File: config.mk
export PLATFORM = asap7
export DESIGN_NAME = alu_op_sequencer_flat
export DESIGN_NICKNAME = d
export VERILOG_FILES = /design/src/rtl/alu_op_sequencer_if.sv /design/src/rtl/alu_op_sequencer.sv /design/src/flat_wrapper.sv
export SDC_FILE = /design/constraint.sdc
export NUM_CORES = 1
export LEC_CHECK = 0
export ABC_CLOCK_PERIOD_IN_PS = 340
export BUFFER_PORTS_ARGS = -buffer_cell BUFx3_ASAP7_75t_R
export CORE_UTILIZATION = 50
export CORNER = WC
export CTS_CLUSTER_SIZE = 10
export DETAILED_ROUTE_END_ITERATION = 12
export GPL_ROUTABILITY_DRIVEN = 0
export HOLD_SLACK_MARGIN = 15.0
export MAX_ROUTING_LAYER = M5
export PLACE_DENSITY = 0.8
export SYNTH_ARGS = -nofsm -noshare
export SYNTH_HDL_FRONTEND = slang
export SYNTH_SLANG_ARGS = --single-unit
File: constraint.sdc
# times in ps, capacitances in fF
create_clock -name clk -period 340 [get_ports clk]
set_input_delay 34 -clock clk [delete_from_list [all_inputs] [get_ports clk]]
set_output_delay 34 -clock clk [all_outputs]
set_load 5 [all_outputs]
File: src/rtl/alu_op_sequencer_if.sv
// Command/response/ALU bus of the ALU operation sequencer.
// slave = sequencer side, master = command source / ALU harness side.
interface alu_op_sequencer_if #(
  parameter int W = 4
);
  logic         cmd_valid;
  logic         cmd_ready;
  logic [W-1:0] cmd_a;
  logic [W-1:0] cmd_b;
  logic [1:0]   cmd_sel;
  logic         cmd_use_acc;
  logic         rsp_valid;
  logic         rsp_ready;
  logic [W-1:0] rsp_data;
  logic         rsp_zero;
  logic [W-1:0] alu_a;
  logic [W-1:0] alu_b;
  logic [1:0]   alu_sel;
  logic [W-1:0] alu_y;
  logic         busy;

  modport slave (
    input  cmd_valid, cmd_a, cmd_b, cmd_sel, cmd_use_acc, rsp_ready, alu_y,
    output cmd_ready, rsp_valid, rsp_data, rsp_zero, alu_a, alu_b, alu_sel, busy
  );

  modport master (
    output cmd_valid, cmd_a, cmd_b, cmd_sel, cmd_use_acc, rsp_ready, alu_y,
    input  cmd_ready, rsp_valid, rsp_data, rsp_zero, alu_a, alu_b, alu_sel, busy
  );
endinterface

File: src/rtl/alu_op_sequencer.sv
// Initiator-side sequencer for a 4-op combinational ALU: IDLE -> EXEC -> RESP.
// Optional accumulator operand substitution enabled by defining ALU_SEQ_ACC_EN.
module alu_op_sequencer #(
  parameter int W      = 4,
  parameter int SETTLE = 1
) (
  input  logic clk,
  input  logic rst,
  alu_op_sequencer_if.slave bus
);
  localparam logic [1:0] IDLE = 2'd0;
  localparam logic [1:0] EXEC = 2'd1;
  localparam logic [1:0] RESP = 2'd2;
  localparam int CW = (SETTLE + 1 > 2) ? $clog2(SETTLE + 1) : 1;

  logic [1:0]    state_reg;
  logic [CW-1:0] cnt_reg;
  logic [W-1:0]  alu_a_reg;
  logic [W-1:0]  alu_b_reg;
  logic [1:0]    alu_sel_reg;
  logic          rsp_valid_reg;
  logic [W-1:0]  rsp_data_reg;
  logic          rsp_zero_reg;
  logic [W-1:0]  a_next;
  logic          capture;

  assign capture = (state_reg == EXEC) && (cnt_reg == '0);

`ifdef ALU_SEQ_ACC_EN
  logic [W-1:0] acc_reg;

  assign a_next = bus.cmd_use_acc ? acc_reg : bus.cmd_a;

  always_ff @(posedge clk or posedge rst) begin
    if (rst) begin
      acc_reg <= '0;
    end else if (capture) begin
      acc_reg <= bus.alu_y;
    end
  end
`else
  logic unused_use_acc;

  assign unused_use_acc = bus.cmd_use_acc;
  assign a_next         = bus.cmd_a;
`endif

  // The counter is loaded with SETTLE and AluY is sampled once it reaches 0,
  // so the operand registers drive the ALU for SETTLE full cycles plus the
  // load cycle: accept at edge k gives RspValid after edge k+SETTLE+1.
  always_ff @(posedge clk or posedge rst) begin
    if (rst) begin
      state_reg     <= IDLE;
      cnt_reg       <= '0;
      alu_a_reg     <= '0;
      alu_b_reg     <= '0;
      alu_sel_reg   <= 2'b00;
      rsp_valid_reg <= 1'b0;
      rsp_data_reg  <= '0;
      rsp_zero_reg  <= 1'b0;
    end else begin
      case (state_reg)
        IDLE: begin
          if (bus.cmd_valid) begin
            alu_a_reg   <= a_next;
            alu_b_reg   <= bus.cmd_b;
            alu_sel_reg <= bus.cmd_sel;
            cnt_reg     <= CW'(SETTLE);
            state_reg   <= EXEC;
          end
        end
        EXEC: begin
          if (cnt_reg == '0) begin
            rsp_data_reg  <= bus.alu_y;
            rsp_zero_reg  <= (bus.alu_y == '0);
            rsp_valid_reg <= 1'b1;
            state_reg     <= RESP;
          end else begin
            cnt_reg <= cnt_reg - CW'(1);
          end
        end
        RESP: begin
          if (bus.rsp_ready) begin
            rsp_valid_reg <= 1'b0;
            state_reg     <= IDLE;
          end
        end
        default: state_reg <= IDLE;
      endcase
    end
  end

  assign bus.cmd_ready = (state_reg == IDLE);
  assign bus.busy      = (state_reg != IDLE);
  assign bus.rsp_valid = rsp_valid_reg;
  assign bus.rsp_data  = rsp_data_reg;
  assign bus.rsp_zero  = rsp_zero_reg;
  assign bus.alu_a     = alu_a_reg;
  assign bus.alu_b     = alu_b_reg;
  assign bus.alu_sel   = alu_sel_reg;
endmodule

File: src/flat_wrapper.sv
// flat-port wrapper written by rule: the top's interface ports become plain ports
module alu_op_sequencer_flat 
#(
  parameter int W      = 4,
  parameter int SETTLE = 1
)
  (clk, rst, bus_cmd_valid, bus_cmd_a, bus_cmd_b, bus_cmd_sel, bus_cmd_use_acc, bus_rsp_ready, bus_alu_y, bus_cmd_ready, bus_rsp_valid, bus_rsp_data, bus_rsp_zero, bus_alu_a, bus_alu_b, bus_alu_sel, bus_busy);
  alu_op_sequencer_if #(.W(W)) bus_i ();
  input  logic clk;
  input  logic rst;
  input wire logic [$bits(bus_i.cmd_valid)-1:0] bus_cmd_valid;
  input wire logic [$bits(bus_i.cmd_a)-1:0] bus_cmd_a;
  input wire logic [$bits(bus_i.cmd_b)-1:0] bus_cmd_b;
  input wire logic [$bits(bus_i.cmd_sel)-1:0] bus_cmd_sel;
  input wire logic [$bits(bus_i.cmd_use_acc)-1:0] bus_cmd_use_acc;
  input wire logic [$bits(bus_i.rsp_ready)-1:0] bus_rsp_ready;
  input wire logic [$bits(bus_i.alu_y)-1:0] bus_alu_y;
  output wire logic [$bits(bus_i.cmd_ready)-1:0] bus_cmd_ready;
  output wire logic [$bits(bus_i.rsp_valid)-1:0] bus_rsp_valid;
  output wire logic [$bits(bus_i.rsp_data)-1:0] bus_rsp_data;
  output wire logic [$bits(bus_i.rsp_zero)-1:0] bus_rsp_zero;
  output wire logic [$bits(bus_i.alu_a)-1:0] bus_alu_a;
  output wire logic [$bits(bus_i.alu_b)-1:0] bus_alu_b;
  output wire logic [$bits(bus_i.alu_sel)-1:0] bus_alu_sel;
  output wire logic [$bits(bus_i.busy)-1:0] bus_busy;
  assign bus_i.cmd_valid = bus_cmd_valid;
  assign bus_i.cmd_a = bus_cmd_a;
  assign bus_i.cmd_b = bus_cmd_b;
  assign bus_i.cmd_sel = bus_cmd_sel;
  assign bus_i.cmd_use_acc = bus_cmd_use_acc;
  assign bus_i.rsp_ready = bus_rsp_ready;
  assign bus_i.alu_y = bus_alu_y;
  assign bus_cmd_ready = bus_i.cmd_ready;
  assign bus_rsp_valid = bus_i.rsp_valid;
  assign bus_rsp_data = bus_i.rsp_data;
  assign bus_rsp_zero = bus_i.rsp_zero;
  assign bus_alu_a = bus_i.alu_a;
  assign bus_alu_b = bus_i.alu_b;
  assign bus_alu_sel = bus_i.alu_sel;
  assign bus_busy = bus_i.busy;
  alu_op_sequencer #(.W(W), .SETTLE(SETTLE)) u_core (.clk(clk), .rst(rst), .bus(bus_i));
endmodule
==> Word-level counts from Yosys, hierarchy flattened <==
Cells that the tools add are included.
{ "op_classes": {"addsub": 1, "mul": 0, "div_mod_pow": 0, "n_lt_le_gt_ge": 0, "n_eq_ne": 5, "shifts": 0, "muxes": 10, "bitwise_logic": 1, "n_reduce_logical": 10} }
{ "op_table": {"columns": ["cell", "n"], "rows": [
  ["2-to-1 mux 2 bit", 3],
  ["!= test 2 bit (second input constant)", 3],
  ["one-hot mux 2 bit (3 select lines)", 1],
  ["AND reduction 2 bit", 3],
  ["AND reduction 3 bit", 2],
  ["nonzero test 2 bit", 3],
  ["logical NOT 4 bit", 1],
  ["2-to-1 mux 1 bit", 4],
  ["one-hot mux 1 bit (2 select lines)", 2],
  ["== test 2 x 1 -> 1 bit (second input constant)", 1],
  ["== test 2 bit (second input constant)", 1],
  ["logical NOT 2 bit", 1],
  ["NOT 1 bit", 1],
  ["subtractor 1 bit (second input constant)", 1]
]} }
{ "totals": {"reg_bits": 19, "latchBits": 0, "ram_bits": 0, "mem_bits_ro": 0, "in_bits": 19, "out_inout_bits": 18, "elab_cells": 35, "mem_count": 0} }

==> Longest topological paths before layout <==
Gate-level depths: netlist (run 1).
{ "depth": {"ltp_word": 3, "depth_mapped": 5, "mapped_depth_nobuf": 3} }

==> Worst setup path after synthesis (run 1) <==
No wires, ideal clock.
{ "synth_timing": {"path_type": "register -> output", "startpoint": "register u_core.state_reg[0]", "endpoint": "output bus_cmd_ready", "t_arrival_ps": 259.1, "required_ps": 306.0, "setup_slack_ps": 46.9, "path_stages_with_launch": 4, "path_buffers": 1, "cell_sequence": "DFFASRHQNx1 > BUFx6f > NAND2x2 > INVx1"} }
{ "synth_between": {"elab_chain_cells": 1} }
{ "synth_lines": {"columns": ["element", "line_no", "rtl"], "rows": [
  ["start: declaration", "alu_op_sequencer.sv:16", "logic [1:0] state_reg;"],
  ["start signal: assignment", "alu_op_sequencer.sv:53", "state_reg <= IDLE;"],
  ["start signal: assignment", "alu_op_sequencer.sv:69", "state_reg <= EXEC;"],
  ["start signal: assignment", "alu_op_sequencer.sv:77", "state_reg <= RESP;"],
  ["logical NOT 2 bit", "alu_op_sequencer.sv:93", "assign bus.cmd_ready = (state_reg == IDLE);"],
  ["end: declaration", "flat_wrapper.sv:18", "output wire logic [$bits(bus_i.cmd_ready)-1:0] bus_cmd_ready;"]
]} }
No other way between the ends.

==> Worst setup path in the final report (run 1) <==
{ "layout_timing": {"startpoint": "register u_core.state_reg[1]", "endpoint": "output bus_cmd_ready"} }
Same word-level chain as after synthesis.

==> results.toml, run 1 <==
[outcome]
status = "finished, final reports clean"

[cts]
h-tree-depth = 1
cts_sinks = 19
cts_buffers = 3
clock_latency_ps = 70
cts_tree = "done"
cts-root-buf = "BUFx2"
clock_path_buffers = 2
path_clk_slew_ps = 55

[drt]
first_pass_iters = 2
wl_per_cell_um = 1.25
dr.first_iter.drc_count = 6
m3WireLength_um = 137
wl_m2_um = 79
drc_errors = 0
wl_m4_um = 20
ant_nets = 0
via_per_inst = 5.00
wl_um = 262
vias = 1051

[cells_and_area]
finalInstanceArea_um2 = 20.3
fin_cells = 210
antenna_cells = 0
area_delta_synth_final_pct = 51.7
nets = 194
drive_gt1_frac = 0.534

[critical_path]
cp_max_fo = 5
cp.required_ps = 306
rrSetupSlack_ps = 19
setup.worst_path.start_class = "flip-flop"
worstSetupPathType = "reg -> out"
reg2reg_to = "u_core.bus.alu_b[2]$_DFFE_PP0P_"
crit_end = "bus_cmd_ready"
ff2ff_path_depth = 3
r2r_start = "u_core.state_reg[1]$_DFFE_PP0P_"
end_kind = "output port"
critical_path.startpoint = "u_core.state_reg[1]$_DFFE_PP0P_"
arrival_ps = 290

[global_routing]
grt_max_degree = 21
track_usage = 0.0896
first_global_vias = 1082
gr-total-overflow = 0
grt_pass1_wl_um = 436

[sta]
rsz0062_at_grt = "no"
finalHoldViolations = 0
max_slew_margin = 0.249
max_freq_mhz = 3090
worstMarginPinSlew_ps = 240
slew_violations = 0
post-route-min-period_ps = 324
setup_viol = 0
fin_skew_ps = 6.75
fin_crit_sh = 0.953
hold_ws_ps = 19.8

[synthesis]
synth_cells = 89
ys_ff_latch = 19
synth_warnings = 1
syn_area_per_cell_um2 = 0.150
ys_types = 20
ys_async_sr_fraction = 1.00
ys_seq_area_frac = 0.538
synth_area_um2 = 13.4
synth_flop_cell = "DFFASRHQNx1"

[place]
port_buffers = 35
placed_cell_area_um2 = 17.8
dp_hpwl_um = 179
dp.cells = 176

[hold_path]
hold_depth = 3
hold_path_class = "in -> reg"

[pwr]
ir_worst_vdd_mv = 8.49
power.density_mw_per_mm2 = 16000
leakage_nw = 192

[die]
num_rows = 18
start_util = 0.537
die_area_um2 = 51.5
die_w_um = 7.17
io_pins = 37
die_h_um = 7.17
core_area_um2 = 24.9

[run]
cap_violations = 0
## cell usage in the layout (no fill, tap or decap), drive strengths merged
master	count
AO21	3
AOI22	1
BUF	71
DFFASRHQN	19
INV	22
NAND2	13
NAND3	1
NOR2	2
OA21	15
OA211	1
OAI21	1
OR3	5
OR4	1
TIEHI	19
## repair_timing
item,CTS,global route
hold endpoints to repair,21,2
pin swaps,1,0
gates resized for setup,1,1
hold buffers,25,2
setup endpoints to repair,2,2
setup buffers,2,1
## cell type report
cell class	count	area, µm²
sequential	19	7.20
timing repair buffer	68	5.50
fill	110	4.62
multi-input combinational	43	4.51
tap	36	1.05
inverter	21	0.919
tie	19	0.831
clock buffer	3	0.219
clock inverter	1	0.0875
## worst max-delay path, cell delays in order, from the launching register on
cell,delay (ps)
DFFASRHQNx1,106
BUFx3,45
NAND2x2,21
INVx1,13
BUFx3,35
## where the power goes
group,internal (mW),leakage (nW),total (mW),switching [mW]
Sequential,0.0906,48.8,0.107,0.0166
Combinational,0.0869,139,0.191,0.104
Clock,0.00838,4.24,0.0257,0.0173
Total,0.186,192,0.324,0.138
## cells in the mapped netlist (2+ instances only)
master / number / share of area
INVx1: 21 / 0.069
OR3x1: 5 / 0.033
OA21x2: 15 / 0.11
NAND2x2: 2 / 0.022
BUFx6f: 2 / 0.022
DFFASRHQNx1: 19 / 0.54
NAND2x1: 11 / 0.072
AO21x1: 2 / 0.013
## worst min path at each step
stage                  start  slack [ps]                            endpoint
4_1_cts        bus_rsp_ready          16     u_core.state_reg[1]$_DFFE_PP0P_
3_3_place_gp    bus_cmd_b[1]          72     u_core.bus.alu_b[1]$_DFFE_PP0P_
5_1_grt         bus_alu_y[1]          15  u_core.bus.rsp_data[1]$_DFFE_PP0P_
6_report        bus_alu_y[1]          20  u_core.bus.rsp_data[1]$_DFFE_PP0P_
2_1_floorplan   bus_cmd_a[0]          49     u_core.bus.alu_a[0]$_DFFE_PP0P_
3_5_place_dp    bus_cmd_b[3]          72     u_core.bus.alu_b[3]$_DFFE_PP0P_
## per-stage QoR
step | utilization | total power, mW | setup WS [ps] | TNS, ps
after global placement | 0.713 | 0.288 | 36.3 | 0
after detailed placement | 0.713 | 0.291 | 32.4 | 0
after global routing | 0.815 | 0.336 | 4.84 | 0
after CTS | 0.805 | 0.322 | -6.43 | -6.43
after floorplan | - | 0.252 | 46.9 | 0
final | 0.815 | 0.324 | 16.0 | 0
## layer usage
layer | vias up | track usage | share of wire
M3 | 59 | 0.150 | 0.52
M4 | 29 | 0.0240 | 0.076
M1 | 420 | - | -
M7 | - | - | 0
M5 | 0 | 0.0499 | 0.092
M2 | 543 | 0.113 | 0.30
M6 | 0 | - | 0
## cell families after synthesis
| logic type | count (synthesis) | share of synthesized area |
|---|---|---|
| flip-flops | 19 | 0.538 |
| AO/OA/AOI/OAI | 21 | 0.163 |
| other | 1 | 0.00327 |
| buffers and inverters | 26 | 0.122 |
| AND/OR/NAND/NOR | 22 | 0.173 |
Note: power is estimated with default switching activity, not from simulation.
==> run 2: changes to the inputs <==
--- a/config.mk
+++ b/config.mk
@@ -15,6 +15,7 @@
 export HOLD_SLACK_MARGIN = 15.0
 export MAX_ROUTING_LAYER = M5
 export PLACE_DENSITY = 0.8
+export RECOVER_POWER = 100
 export SYNTH_ARGS = -nofsm -noshare
 export SYNTH_HDL_FRONTEND = slang
 export SYNTH_SLANG_ARGS = --single-unit
==> results.toml, run 2 (synthesis gave the netlist of run 1 again) <==
[outcome]
status = "finished, final reports clean"

[die]
die_h_um = 7.17
core_area_um2 = 24.9
die_w_um = 7.17
num_rows = 18
io_pins = 37
start_util = 0.537
die_area_um2 = 51.5

[pwr]
leakage_nw = 181
power.total_mw = 0.312
power.density_mw_per_mm2 = 15600
ir_worst_vdd_mv = 8.07

[critical_path]
arrival_ps = 289
setup.worst_path.start_class = "flip-flop"
cp_max_fo = 5
end_kind = "output port"
cp.required_ps = 306
cpPeakStageDelay_ps = 106
crit_chain = "BUFx3 -> NAND2x2 -> INVx1 -> BUFx3"
worstSetupPathType = "reg -> out"
path_common_cell = "BUFx3"
crit_slowest_cell = "DFFASRHQNx1"

[run]
cap_violations = 0

[drt]
ant_nets = 0
drc_errors = 0
first_pass_iters = 2
dr.first_iter.drc_count = 19
wl_per_cell_um = 1.25
vias = 1056
via_per_inst = 5.03
wl_um = 262

[global_routing]
first_global_vias = 1082
gr-total-overflow = 0
grt_max_degree = 21
grt_pass1_wl_um = 436
track_usage = 0.0896

[cts]
cts_buffers = 3
clock_latency_ps = 70
path_clk_slew_ps = 55
clock_path_buffers = 2
cts_sinks = 19
cts_tree = "done"
h-tree-depth = 1
cts-root-buf = "BUFx2"

[sta]
post-route-min-period_ps = 323
fin_crit_sh = 0.951
slew_violations = 0
rsz0062_at_grt = "no"
fin_skew_ps = 6.79
finalHoldViolations = 0
worstMarginPinSlew_ps = 240
max_slew_margin = 0.251
setup_viol = 0
max_freq_mhz = 3090
hold_ws_ps = 20.1

[cells_and_area]
fillers = 124
drive_gt1_frac = 0.523
multiInputGateArea_um2 = 4.39
area_delta_synth_final_pct = 48.9
final_util = 0.799
mostFrequentLayoutCells = "BUFx2 (52), INVx1 (21), BUFx3 (19), DFFASRHQNx1 (19), TIEHIx1 (19)"
nets = 194
antenna_cells = 0
regArea_um2 = 7.20
final_common_cell = "BUFx2"
finalInstanceArea_um2 = 19.9

[place]
dp_hpwl_um = 179
placed_cell_area_um2 = 17.8
port_buffers = 35

[hold_path]
hold_path_class = "in -> reg"
## run 2: cell types whose count changed in the layout (fill, tap and decap cells not counted)
cell	before	now
NAND2x2	2	1
NOR2x2	1	0
BUFx2	34	52
NAND2x1	11	12
BUFx3	37	19
NOR2x1	1	2
## run 2: layout make-up
cell class                 count  share of cell area
clock buffer                   3              0.0110
clock inverter                 1             0.00439
inverter                      21              0.0461
multi-input combinational     43               0.220
sequential                    19               0.361
tap                           36              0.0527
tie                           19              0.0417
timing repair buffer          68               0.263
## run 2: power breakdown
part	internal [mW]	switching [mW]	total [mW]
clock	0.00838	0.0172	0.0256
combinational	0.0775	0.102	0.179
sequential	0.0906	0.0161	0.107
## run 2: worst max-delay path: cells and delay by family, from the launching register on
kind	cells	cell delay (ps)
buffers and inverters	3	92
flip-flops	1	106
AND/OR/NAND/NOR	1	21
## run 2: path summary, 6_finish.rpt
kind / start / to / slack, ps / cells past startpoint
worst max-delay path: u_core.state_reg[1]$_DFFE_PP0P_ / bus_cmd_ready / 17 / 4
worst min-delay path: bus_alu_y[1] / u_core.bus.rsp_data[1]$_DFFE_PP0P_ / 20 / 3
worst max register to register: u_core.state_reg[1]$_DFFE_PP0P_ / u_core.bus.rsp_zero$_DFFE_PP0P_ / 18 / 4
worst min register to register: u_core.bus.rsp_zero$_DFFE_PP0P_ / u_core.bus.rsp_zero$_DFFE_PP0P_ / 86 / 1
max in group asynchronous: rst / u_core.bus.rsp_zero$_DFFE_PP0P_ / 244 / 3
min in group asynchronous: rst / u_core.bus.alu_sel[1]$_DFFE_PP0P_ / 43 / 3
## run 2: per-stage QoR
stage	worst slack (ps)	instances	setup TNS (ps)
finish	16.8	210	0
global route	5.27	210	0
CTS	-6.43	207	-6.43
detailed placement	32.4	176	0
global placement	36.3	176	0
floorplan	46.9	107	0
## run 2: what timing repair did
item,CTS,global route
gates resized for setup,1,1
hold buffers,25,2
setup buffers,2,1
pin swaps,1,0
hold endpoints to repair,21,2
endpoints found under the setup margin,2,2
## run 2: layer usage
| metal | track usage | wire (µm) |
|---|---|---|
| M5 | 0.0499 | 23 |
| M4 | 0.0240 | 22 |
| M6 | - | 0 |
| M7 | - | 0 |
| M2 | 0.113 | 79 |
| M3 | 0.150 | 137 |
==> run 3: changes to the inputs <==
--- a/config.mk
+++ b/config.mk
@@ -7,14 +7,17 @@
 export LEC_CHECK = 0
 export ABC_CLOCK_PERIOD_IN_PS = 340
 export BUFFER_PORTS_ARGS = -buffer_cell BUFx3_ASAP7_75t_R
-export CORE_UTILIZATION = 50
+export CELL_PAD_IN_SITES_DETAIL_PLACEMENT = 1
+export CELL_PAD_IN_SITES_GLOBAL_PLACEMENT = 1
+export CORE_ASPECT_RATIO = 1.75
+export CORE_UTILIZATION = 39
 export CORNER = WC
 export CTS_CLUSTER_SIZE = 10
 export DETAILED_ROUTE_END_ITERATION = 12
 export GPL_ROUTABILITY_DRIVEN = 0
 export HOLD_SLACK_MARGIN = 15.0
 export MAX_ROUTING_LAYER = M5
-export PLACE_DENSITY = 0.8
+export PLACE_DENSITY_LB_ADDON = 0.1
 export RECOVER_POWER = 100
 export SYNTH_ARGS = -nofsm -noshare
 export SYNTH_HDL_FRONTEND = slang
==> results.toml, run 3 (synthesis gave the netlist of run 1 again) <==
[pwr]
power.density_mw_per_mm2 = 15900
leakage_nw = 180
ir_worst_vdd_mv = 5.14

[global_routing]
track_usage = 0.0730
gr-total-overflow = 0
grt_pass1_wl_um = 465
grt_max_degree = 21
first_global_vias = 1051

[place]
place_ws_ps = 30.7
dp_hpwl_um = 215
port_buffers = 35

[die]
start_util = 0.405
core_area_um2 = 33.1
die_w_um = 6.43
die_h_um = 9.75
io_pins = 37
die_area_um2 = 62.7
num_rows = 28

[cts]
clock_latency_ps = 66
h-tree-depth = 1
path_clk_slew_ps = 48
cts_tree = "done"
cts_sinks = 19
cts-root-buf = "BUFx2"
cts_buffers = 3
clock_path_buffers = 2

[sta]
setup_ws_ps = 15.5
post-route-min-period_ps = 324
max_freq_mhz = 3080
fin_skew_ps = 5.50
rsz0062_at_grt = "no"
fin_crit_sh = 0.954
fin_setup_tns_ps = 0
max_slew_margin = 0.221
setup_viol = 0
finalHoldViolations = 0
worstMarginPinSlew_ps = 249
slew_violations = 0

[critical_path]
cp_max_fo = 12
cp.required_ps = 306
end_kind = "output port"
setup.worst_path.start_class = "flip-flop"
worstSetupPathType = "reg -> out"
arrival_ps = 290

[cells_and_area]
final_common_cell = "BUFx3"
mostFrequentLayoutCells = "BUFx3 (33), BUFx2 (27), INVx1 (21), DFFASRHQNx1 (19), TIEHIx1 (19)"
drive_gt1_frac = 0.497
final_util = 0.606
area_delta_synth_final_pct = 49.7
nets = 183
antenna_cells = 0

[drt]
dr.first_iter.drc_count = 15
via_per_inst = 4.64
wl_um = 288
ant_nets = 0
wl_per_cell_um = 1.32
drc_errors = 0
first_pass_iters = 2
vias = 1016

[hold_path]
hold_path_class = "in -> reg"

[outcome]
status = "finished, final reports clean"

[run]
cap_violations = 0
## run 3: layout make-up
| cell class | instances | area [µm²] |
|---|---|---|
| sequential | 19 | 7.20 |
| multi-input combinational | 43 | 4.45 |
| inverter | 21 | 0.919 |
| tap | 56 | 1.63 |
| tie | 19 | 0.831 |
| timing repair buffer | 57 | 4.71 |
| clock buffer | 4 | 0.292 |
| fill | 271 | 13.0 |
## run 3: final timing paths
| path | startpoint | endpoint | slack [ps] | cells after the start |
|---|---|---|---|---|
| worst min-delay path | bus_cmd_b[3] | u_core.bus.alu_b[3]$_DFFE_PP0P_ | 19 | 3 |
| max in group asynchronous | rst | u_core.bus.rsp_data[0]$_DFFE_PP0P_ | 264 | 2 |
| min in group asynchronous | rst | u_core.cnt_reg$_DFFE_PP0P_ | 23 | 2 |
| worst max-delay path | u_core.state_reg[0]$_DFFE_PP0P_ | bus_cmd_ready | 16 | 4 |
| worst min register to register | u_core.bus.rsp_zero$_DFFE_PP0P_ | u_core.bus.rsp_zero$_DFFE_PP0P_ | 82 | 1 |
| worst max register to register | u_core.state_reg[1]$_DFFE_PP0P_ | u_core.bus.alu_a[1]$_DFFE_PP0P_ | 27 | 3 |
## run 3: critical path, cell delays in order (launching register included)
cell	delay [ps]
DFFASRHQNx1	108
BUFx6f	46
NAND2x2	22
INVx1	13
BUFx3	35
## run 3: metal layers
metal  vias to the layer above  routed length, µm  track usage
M1                         398                  -            -
M2                         558                 96        0.103
M3                          42                160        0.124
M4                          18                 17       0.0201
M5                           0                 13       0.0240
M6                           0                  0            -
M7                           -                  0            -
## run 3: power breakdown
group / leakage, nW / internal [mW] / total [mW] / switching [mW]
clock: 3.77 / 0.00933 / 0.0242 / 0.0148
combinational: 127 / 0.0837 / 0.187 / 0.103
sequential: 48.8 / 0.0907 / 0.107 / 0.0164
## run 3: stage by stage
step	hold slack, ps	std cells	power [mW]	instance area [µm²]
floorplan	48.8	107	0.252	14.2
global placement	72.3	195	0.289	18.3
detailed placement	72.6	195	0.292	18.3
CTS	15.6	215	0.322	19.8
global route	15.2	219	0.331	20.0
finish	19.4	219	0.318	20.0
## run 3: timing repair
action | in CTS | in global routing
setup endpoints to repair | 2 | 1
hold endpoints to repair | 14 | 4
hold buffers | 14 | 4
gates cloned | 0 | 0
resized for setup | 1 | 2
setup buffers | 2 | 0
